File: config.mk
export PLATFORM = asap7
export DESIGN_NAME = y_adder
export DESIGN_NICKNAME = d
export VERILOG_FILES = /design/src/rtl/y_adder.sv
export SDC_FILE = /design/constraint.sdc
export NUM_CORES = 1
export LEC_CHECK = 0
export ABC_AREA = 1
export BUFFER_PORTS_ARGS = -buffer_cell BUFx2_ASAP7_75t_R
export CAP_MARGIN = 20
export CORE_MARGIN = 0.5
export CORE_UTILIZATION = 40
export CORNER = BC
export DETAILED_ROUTE_END_ITERATION = 12
export PLACE_DENSITY = 0.69
export SLEW_MARGIN = 10
export SYNTH_ARGS = -nofsm -noshare
export SYNTH_HDL_FRONTEND = slang
export SYNTH_SLANG_ARGS = --single-unit
File: constraint.sdc
# times in ps, capacitances in fF
create_clock -name clk -period 1920 [get_ports clk]
set_input_delay 384 -clock clk [delete_from_list [all_inputs] [get_ports clk]]
set_output_delay 384 -clock clk [all_outputs]
set_load 5 [all_outputs]
File: src/rtl/y_adder.sv
// 32-bit ripple-carry adder with a registered result copy.
// Define YADDER_OVF_EN to add the signed-overflow outputs ovf/ovf_q.
module y_adder_slice (
  input  logic i_a,
  input  logic i_b,
  input  logic i_c,
  output logic o_s,
  output logic o_c
);
  logic w_p;

  assign w_p = i_a ^ i_b;
  assign o_s = w_p ^ i_c;
  assign o_c = (i_a & i_b) | (i_c & w_p);
endmodule

module y_adder (
  input  logic        clk,
  input  logic        rst_n,
  input  logic [31:0] a,
  input  logic [31:0] b,
  input  logic        cin,
  input  logic        en,
  output logic [31:0] z,
  output logic        cout,
  output logic [31:0] z_q,
  output logic        cout_q
`ifdef YADDER_OVF_EN
  ,
  output logic        ovf,
  output logic        ovf_q
`endif
);
  logic [32:0] w_c;

  assign w_c[0] = cin;

  for (genvar i = 0; i < 32; i++) begin : g_slice
    y_adder_slice u_slice (
      .i_a (a[i]),
      .i_b (b[i]),
      .i_c (w_c[i]),
      .o_s (z[i]),
      .o_c (w_c[i+1])
    );
  end

  assign cout = w_c[32];

`ifdef YADDER_OVF_EN
  // Signed overflow: carry into the sign bit differs from carry out of it.
  assign ovf = w_c[31] ^ w_c[32];
`endif

  // Result register: async reset, enable-gated capture
  always_ff @(posedge clk or negedge rst_n) begin
    if (!rst_n) begin
      z_q    <= '0;
      cout_q <= 1'b0;
`ifdef YADDER_OVF_EN
      ovf_q  <= 1'b0;
`endif
    end else if (en) begin
      z_q    <= z;
      cout_q <= cout;
`ifdef YADDER_OVF_EN
      ovf_q  <= ovf;
`endif
    end
  end
endmodule

==> results of run 1 <==
## sequential cells by signal, summed over array words and instances (netlist names)
name and count:
cout_q 1, z_q 32
## final timing paths
kind	end	slack [ps]	cells past startpoint	start
max in group asynchronous	z_q[21]$_DFFE_PN0P_	1534	1	rst_n
min	z_q[5]$_DFFE_PN0P_	49	3	z_q[5]$_DFFE_PN0P_
min in group asynchronous	z_q[4]$_DFFE_PN0P_	365	1	rst_n
min reg2reg	z_q[5]$_DFFE_PN0P_	49	3	z_q[5]$_DFFE_PN0P_
max reg2reg	z_q[18]$_DFFE_PN0P_	1835	3	z_q[18]$_DFFE_PN0P_
max	z[31]	175	66	b[0]
## per-stage QoR
| stage | setup slack (ps) | power [uW] |
|---|---|---|
| global route | 115.0 | 115.1 |
| CTS | 161.6 | 112.1 |
| global placement | 176.5 | 96.83 |
| finish | 174.5 | 110.9 |
| floorplan | 236.9 | 84.84 |
| detailed placement | 164.7 | 97.35 |
## layout make-up
cell class | instances | area [sq um] | area share (%)
multi-input combinational | 131 | 18.69 | 37.77
sequential | 33 | 12.51 | 25.28
timing repair buffer | 133 | 9.696 | 19.59
inverter | 98 | 4.432 | 8.957
tap | 72 | 2.100 | 4.243
tie | 33 | 1.443 | 2.917
clock buffer | 7 | 0.6124 | 1.237
## placed cells by master (no fill, tap or decap)
| master | instances |
|---|---|
| BUFx2 | 139 |
| DFFASRHQNx1 | 33 |
| BUFx8 | 1 |
| INVx1 | 97 |
| NAND2x1 | 39 |
| TIEHIx1 | 33 |
| FAx1 | 32 |
| INVx11 | 1 |
| NAND2x2 | 60 |
## power by group
group | leakage, uW | switching [uW] | internal [uW] | total, uW
combinational | 0.0230 | 44.0 | 22.8 | 66.8
sequential | 0.00382 | 1.36 | 27.9 | 29.3
clock | 0.000413 | 8.33 | 6.51 | 14.8
total | 0.0272 | 53.7 | 57.2 | 111
## logic make-up (layout without fill, tap and decap cells)
group | after synthesis | in the layout
other cells | 1 | 33
simple gates | 99 | 99
flops | 33 | 33
fa+ha+maj | 32 | 32
buf+inv | 137 | 238
## worst max-delay path: cells and delay by family
| kind | cells | cell delay, ps |
|---|---|---|
| adders and majority gates | 32 | 550 |
| buffers and inverters | 34 | 421 |
## per-layer routing
metal,track usage [%],vias to the layer above
M7,0,-
M6,0,0
M5,3.447,0
M4,3.498,80
M3,13.97,170
M2,13.60,1311
M1,-,936
==> results.json, run 1 <==
{
  "synth-xor-area-share_pct": 0,
  "arrival_ps": 1362,
  "die_h_microns": 10.93,
  "viasPerCell": 4.925,
  "insertion_delay_ps": 36,
  "clock-sinks": 33,
  "cts_max_level": 2,
  "topRoutingLayerUsed": "M5",
  "core_sq_um": 96.05,
  "skew_ps": 0,
  "m2Wirelength_microns": 199,
  "synth_simple_gate_area_share_pct": 30.85,
  "drc": 0,
  "ctsLongestPathBuffers": 2,
  "routed_wl_microns": 634,
  "grt-ovfl-total": 0,
  "num-fill-cells": 554,
  "area_growth_syn_to_layout_pct": 25.56,
  "ys.warnings.count": 1,
  "final_cells": 507,
  "cp.required_ps": 1536,
  "ir_drop_mv": 0.5109,
  "path_clk_slew_ps": 21,
  "wl_per_cell_microns": 1.250,
  "synth-compound-area-share_pct": 0,
  "hold_viol": 0,
  "ant_nets": 0,
  "rows": 36,
  "maxSlewHeadroom_pct": 49.44,
  "synth_commonest_cells": "INVx1, NAND2x2, NAND2x1, DFFASRHQNx1",
  "dp_cells": 500,
  "setup_violations": 0,
  "fmax_mhz": 572.9,
  "dpl_cell_area_sq_um": 48.87,
  "synth-main-ff-cell": "DFFASRHQNx1",
  "cts_buffers": 5,
  "io_pins": 134,
  "chipWidth_microns": 10.93,
  "power_density_nw_per_um2": 2241,
  "synth_cell_types": 10,
  "dieArea_sq_um": 119.4,
  "syn_area_per_cell_sq_um": 0.1305,
  "post-cts-setup-buffers": 0,
  "wl_m3_microns": 312,
  "vias": 2497,
  "wl_m4_microns": 70,
  "cap_violations": 0,
  "timing.hold.ws_ps": 49.20,
  "start_util_pct": 41.03,
  "worst_pin_slew_ps": 161.8,
  "port_buffers": 133,
  "grt_pass1_vias": 2752,
  "grt_start_max_net_pins": 35,
  "ys_ff_latch": 33,
  "crit_type": "input pin to output pin",
  "syn-cell-area_sq_um": 39.41,
  "dpl.hpwl_microns": 535.5,
  "grt_pass1_wl_microns": 1117,
  "synthTopCellsByArea": "DFFASRHQNx1, NAND2x2, FAx1, INVx1, NAND2x1",
  "crit_slowest_cell": "FAx1",
  "synth_comb_area_leader": "simple AND/OR/NAND/NOR gates",
  "antenna_cells": 0,
  "period_share_pct": 90.91,
  "path_max_fanout": 2,
  "hold_buffers": 0,
  "min_period_ps": 1745,
  "synth_most_common_cell": "INVx1",
  "synth_area_leader_cell": "DFFASRHQNx1",
  "synth_top_area_share_pct": 31.74,
  "drt_iter0_markers": 20,
  "cp-start-kind": "input pin",
  "outcome": "completed",
  "finalSetupTns_ps": 0,
  "power.leakage_uw": 0.02724,
  "drv_slew": 0,
  "place.gp.congestion": 0.5312,
  "rsz0062_at_grt": "no",
  "ys_async_sr_fraction_pct": 100.0,
  "worstHoldPathType": "flip-flop to flip-flop",
  "dr.pass1.iters": 2,
  "cts-root-buf": "BUFx2",
  "netlist_instances": 302,
  "drive_above_1_share_pct": 46.21,
  "nets": 535,
  "utilization_pct": 51.52,
  "track_usage_pct": 7.004,
  "cp_slowest_stage_delay_ps": 29,
  "yosysSeqAreaShare_pct": 31.74,
  "cts_resized": 0,
  "final_cell_area_sq_um": 49.48,
  "critPathCaptureType": "output pin",
  "yosys.area_share.adder_pct": 16.57,
  "cts_tree": "done"
}
No activity file was read; power rests on OpenSTA's default activity.
==> run 2: changes to the inputs <==
--- a/config.mk
+++ b/config.mk
@@ -12,7 +12,7 @@
 export CORE_UTILIZATION = 40
 export CORNER = BC
 export DETAILED_ROUTE_END_ITERATION = 12
-export PLACE_DENSITY = 0.69
+export PLACE_DENSITY_LB_ADDON = 0.08
 export SLEW_MARGIN = 10
 export SYNTH_ARGS = -nofsm -noshare
 export SYNTH_HDL_FRONTEND = slang
==> constraint.sdc (replaced) <==
# times in ps, capacitances in fF
create_clock -name clk -period 1920 [get_ports clk]
set_input_delay 384 -clock clk [delete_from_list [all_inputs] [get_ports clk]]
set_output_delay 384 -clock clk [all_outputs]
set_load 2 [all_outputs]
==> run 2 against run 1 <==
Net effect:
- hold slack worse by 0.20 ps
- critical endpoint unchanged
- wire length down 6.6%
- worst setup slack better by 13 ps
- via count down 2.5%
- highest routed layer unchanged
- combinational power down 18%
- clock power up 37%
- fmax up 0.72%
- clock-buffer cell count up 1
- sequential cell count unchanged
- final cell count up 0.20%
- core utilization up 0.35 points
==> results.json, run 2 (synthesis gave the netlist of run 1 again) <==
{
  "outcome": "completed",
  "num-fill-cells": 570,
  "grt_pass1_vias": 2739,
  "drv_slew": 0,
  "cts_tree": "done",
  "min_from": "z_q[4]$_DFFE_PN0P_",
  "wl_m4_microns": 55,
  "reg2reg_depth": 3,
  "grt-ovfl-total": 0,
  "r2r-start": "z_q[15]$_DFFE_PN0P_",
  "finalSetupTns_ps": 0,
  "wl_m3_microns": 294,
  "chipWidth_microns": 10.93,
  "viasPerCell": 4.793,
  "clock_power_share_pct": 19.4,
  "cap_violations": 0,
  "crit_type": "input pin to output pin",
  "min_period_ps": 1733,
  "layout_common_cells": "BUFx2, INVx1, NAND2x2, NAND2x1",
  "p_int_uw": 62.07,
  "grt_start_max_net_pins": 35,
  "p_comb_share_pct": 52.6,
  "power_density_nw_per_um2": 2100,
  "cp-start-kind": "input pin",
  "start_util_pct": 41.03,
  "cp_slowest_stage_delay_ps": 30,
  "area_growth_syn_to_layout_pct": 26.41,
  "hold_buffers": 0,
  "crit_slowest_cell": "FAx1",
  "cp.required_ps": 1536,
  "maxSlewHeadroom_pct": 48.84,
  "path_max_fanout": 2,
  "post-cts-setup-buffers": 0,
  "m2Wirelength_microns": 204,
  "setup_violations": 0,
  "seqPwrFrac_pct": 28.0,
  "cts_buffers": 5,
  "port_buffers": 133,
  "arrival_ps": 1349,
  "path_clk_slew_ps": 24,
  "dieArea_sq_um": 119.4,
  "largest-register": "z_q",
  "dr.pass1.iters": 2,
  "nets": 535,
  "drt_iter0_markers": 49,
  "wl_per_cell_microns": 1.165,
  "io_pins": 134,
  "fmax_mhz": 577.1,
  "skew_ps": 0,
  "p_sw_uw": 42.55,
  "final_common_cell": "BUFx2",
  "rsz0062_at_grt": "no",
  "largest_reg_flops": 32,
  "die_h_microns": 10.93,
  "hold_depth": 3,
  "ant_nets": 0,
  "routed_wl_microns": 592,
  "timing.hold.ws_ps": 49.00,
  "rows": 36,
  "drc": 0,
  "ir_drop_mv": 0.5813,
  "grt_pass1_wl_microns": 1069,
  "fin_ws_ps": 187.1,
  "min_to": "z_q[4]$_DFFE_PN0P_",
  "dpl.hpwl_microns": 501.7,
  "worstHoldPathType": "flip-flop to flip-flop",
  "track_usage_pct": 6.684,
  "top_regs": "z_q (32), cout_q (1)",
  "p_total_uw": 104.6,
  "cts_resized": 0,
  "hold_viol": 0,
  "ff2ff_setup_slack_ps": 1835,
  "place.gp.congestion": 0.5231,
  "clock-sinks": 33,
  "worst_pin_slew_ps": 163.7,
  "critPathCaptureType": "output pin",
  "core_sq_um": 96.05,
  "power.leakage_uw": 0.02757,
  "drive_above_1_share_pct": 46.33,
  "antenna_cells": 0,
  "ctsLongestPathBuffers": 2,
  "vias": 2435,
  "p_sw_share_pct": 40.66,
  "insertion_delay_ps": 37,
  "pre_cts_slack_ps": 176.8,
  "r2r_end": "z_q[15]$_DFFE_PN0P_",
  "cts-root-buf": "BUFx2",
  "period_share_pct": 90.26,
  "cts_max_level": 2
}
run 2: cell count changes in the layout (fill, tap and decap cells not counted), sizes merged:
| cell | previous run | this run |
|---|---|---|
| BUF | 140 | 141 |
run 2: power by group through the flow:
stage	logic, uW	clock network (uW)	registers (uW)
2_1_floorplan	43.4	0	29.9
3_5_place_dp	55.7	0	30.0
5_1_grt	57.9	21.7	29.5
6_report	55.0	20.3	29.3
3_3_place_gp	55.3	0	30.0
4_1_cts	55.8	20.9	29.3
run 2: worst max path at each step:
stage | start | depth (start not counted) | to
4_1_cts | b[0] | 66 | z[31]
3_5_place_dp | b[0] | 66 | z[31]
5_1_grt | b[0] | 66 | z[31]
2_1_floorplan | b[0] | 65 | z[31]
6_report | b[0] | 66 | z[31]
3_3_place_gp | b[0] | 66 | z[31]
run 2: stage by stage:
step | instances | instance area [sq um] | utilization (%)
floorplan | 334 | 40.81 | -
global placement | 500 | 48.87 | 50.88
detailed placement | 500 | 48.87 | 50.88
CTS | 508 | 49.82 | 51.87
global route | 508 | 49.82 | 51.87
finish | 508 | 49.82 | 51.87
run 2: area by class of cell:
| class | count | area, sq um | share of cell area, % |
|---|---|---|---|
| well taps | 72 | 2.100 | 4.214 |
| flip-flops and latches | 33 | 12.51 | 25.11 |
| clock buffers | 8 | 0.9477 | 1.902 |
| inverters | 98 | 4.432 | 8.897 |
| repair buffers | 133 | 9.696 | 19.46 |
| multi-input cells | 131 | 18.69 | 37.52 |
| tie cells | 33 | 1.443 | 2.897 |
run 2: worst max-delay path: cells and delay by family:
kind	cells	cell delay [ps]
adder cells (fa/ha/maj)	32	546
buffers and inverters	34	413
run 2: metal layers:
metal | share of wire, % | track usage, %
M7 | 0 | 0
M6 | 0 | 0
M5 | 6.4 | 2.723
M4 | 9.3 | 2.998
M3 | 50 | 13.81
M2 | 34 | 13.22
==> run 3: changes to the inputs <==
--- a/config.mk
+++ b/config.mk
@@ -12,7 +12,7 @@
 export CORE_UTILIZATION = 40
 export CORNER = BC
 export DETAILED_ROUTE_END_ITERATION = 12
-export PLACE_DENSITY_LB_ADDON = 0.08
+export PLACE_DENSITY_LB_ADDON = 0.3
 export SLEW_MARGIN = 10
 export SYNTH_ARGS = -nofsm -noshare
 export SYNTH_HDL_FRONTEND = slang
==> run 3 against run 2 <==
Net effect:
- via count rose by 2.6%
- sequential share of layout area rose by 0.19 points
- non-clock buffer count is the same
- wire length up 6.6%
- power is 5.8% lower
- critical path depth unchanged
- first-iteration DRC count rose by 4.1%
- final area decreased by 0.73%
- fmax fell by 0.13%
- combinational power about the same
- highest routed layer unchanged
==> results.json, run 3 (synthesis gave the netlist of run 1 again) <==
{
  "outcome": "completed",
  "skew_ps": 0,
  "worst_pin_slew_ps": 168.0,
  "insertion_delay_ps": 36,
  "drc": 0,
  "grt_start_max_net_pins": 35,
  "finalSetupTns_ps": 0,
  "m2Wirelength_microns": 209,
  "path_clk_slew_ps": 22,
  "rows": 36,
  "wl_m4_microns": 65,
  "crit_slowest_cell": "FAx1",
  "period_share_pct": 90.38,
  "grt_pass1_vias": 2812,
  "cap_violations": 0,
  "crit_type": "input pin to output pin",
  "port_buffers": 133,
  "layout_common_cells": "BUFx2, INVx1, NAND2x2, NAND2x1",
  "topRoutingLayerUsed": "M5",
  "cp-start-kind": "input pin",
  "p_total_uw": 98.53,
  "viasPerCell": 4.917,
  "top_regs": "z_q (32), cout_q (1)",
  "timing.hold.ws_ps": 49.15,
  "clock-sinks": 33,
  "cts_resized": 0,
  "core_sq_um": 96.05,
  "grt-ovfl-total": 0,
  "hold_buffers": 0,
  "ff2ff_setup_slack_ps": 1835,
  "wl_per_cell_microns": 1.242,
  "ir_drop_mv": 0.4442,
  "power.leakage_uw": 0.02717,
  "area_growth_syn_to_layout_pct": 25.49,
  "largest-register": "z_q",
  "cts-root-buf": "BUFx2",
  "ant_nets": 0,
  "wl_m3_microns": 314,
  "cts_tree": "done",
  "dieArea_sq_um": 119.4,
  "final_cell_area_sq_um": 49.46,
  "dpl.hpwl_microns": 533.1,
  "cp_slowest_stage_delay_ps": 30,
  "ctsLongestPathBuffers": 2,
  "nets": 535,
  "cp.required_ps": 1536,
  "hold_viol": 0,
  "num-fill-cells": 546,
  "path_max_fanout": 2,
  "start_util_pct": 41.03,
  "drive_above_1_share_pct": 46.33,
  "rsz0062_at_grt": "no",
  "drv_slew": 0,
  "dr.pass1.iters": 2,
  "vias": 2498,
  "place.gp.congestion": 0.5426,
  "setup_violations": 0,
  "largest_reg_flops": 32,
  "critPathCaptureType": "output pin",
  "worstHoldPathType": "flip-flop to flip-flop",
  "utilization_pct": 51.49,
  "grt_pass1_wl_microns": 1128,
  "cts_max_level": 2,
  "power_density_nw_per_um2": 1992,
  "final_common_cell": "BUFx2",
  "dpl_cell_area_sq_um": 48.87,
  "routed_wl_microns": 631,
  "fmax_mhz": 576.3,
  "min_period_ps": 1735,
  "track_usage_pct": 7.096,
  "die_h_microns": 10.93,
  "post-cts-setup-buffers": 0,
  "maxSlewHeadroom_pct": 47.50,
  "drt_iter0_markers": 51,
  "arrival_ps": 1351,
  "antenna_cells": 0,
  "chipWidth_microns": 10.93,
  "cts_buffers": 5,
  "io_pins": 134
}
-- run 3: cell types whose count changed in the layout (fill, tap and decap cells not counted) --
cell,delta
BUFx8,-2
BUFx12,-1
BUFx2,+3
-- run 3: critical path: cells and delay by family --
| kind | cells | cell delay, ps |
|---|---|---|
| adder cells (fa/ha/maj) | 32 | 549 |
| buffers and inverters | 34 | 412 |
-- run 3: power breakdown --
part           leakage, uW  total [uW]  internal (uW)  switching, uW
clock             0.000348        14.1           5.49           8.61
combinational       0.0230        55.1           22.5           32.5
sequential         0.00382        29.3           27.9           1.42
total               0.0272        98.5           55.9           42.6
-- run 3: path summary, 6_finish.rpt --
| path | from | end | cells after the start |
|---|---|---|---|
| hold reg to reg | z_q[3]$_DFFE_PN0P_ | z_q[3]$_DFFE_PN0P_ | 3 |
| max in group asynchronous | rst_n | z_q[23]$_DFFE_PN0P_ | 1 |
| setup / recovery | b[0] | z[31] | 66 |
| hold / removal | z_q[3]$_DFFE_PN0P_ | z_q[3]$_DFFE_PN0P_ | 3 |
| min in group asynchronous | rst_n | z_q[3]$_DFFE_PN0P_ | 1 |
| setup reg to reg | z_q[7]$_DFFE_PN0P_ | z_q[7]$_DFFE_PN0P_ | 3 |
-- run 3: stage by stage --
step,setup WS [ps],cells
6_report,184.7,508
5_1_grt,119.2,508
4_1_cts,169.2,508
3_5_place_dp,173.2,500
3_3_place_gp,185.7,500
2_1_floorplan,241.3,334
-- run 3: routing by layer --
metal  GRT usage, %  vias to the layer above
M1                -                      936
M2            13.79                     1327
M3            14.48                      165
M4            3.664                       70
M5            2.930                        0
M6                0                        0
M7                0                        -
-- run 3: cell type report --
cell class	instances	area, sq um	area share (%)
clock buffers	8	0.5832	1.179
flip-flops and latches	33	12.51	25.29
inverters	98	4.432	8.962
multi-input cells	131	18.69	37.79
repair buffers	133	9.696	19.60
tie cells	33	1.443	2.919
well taps	72	2.100	4.245
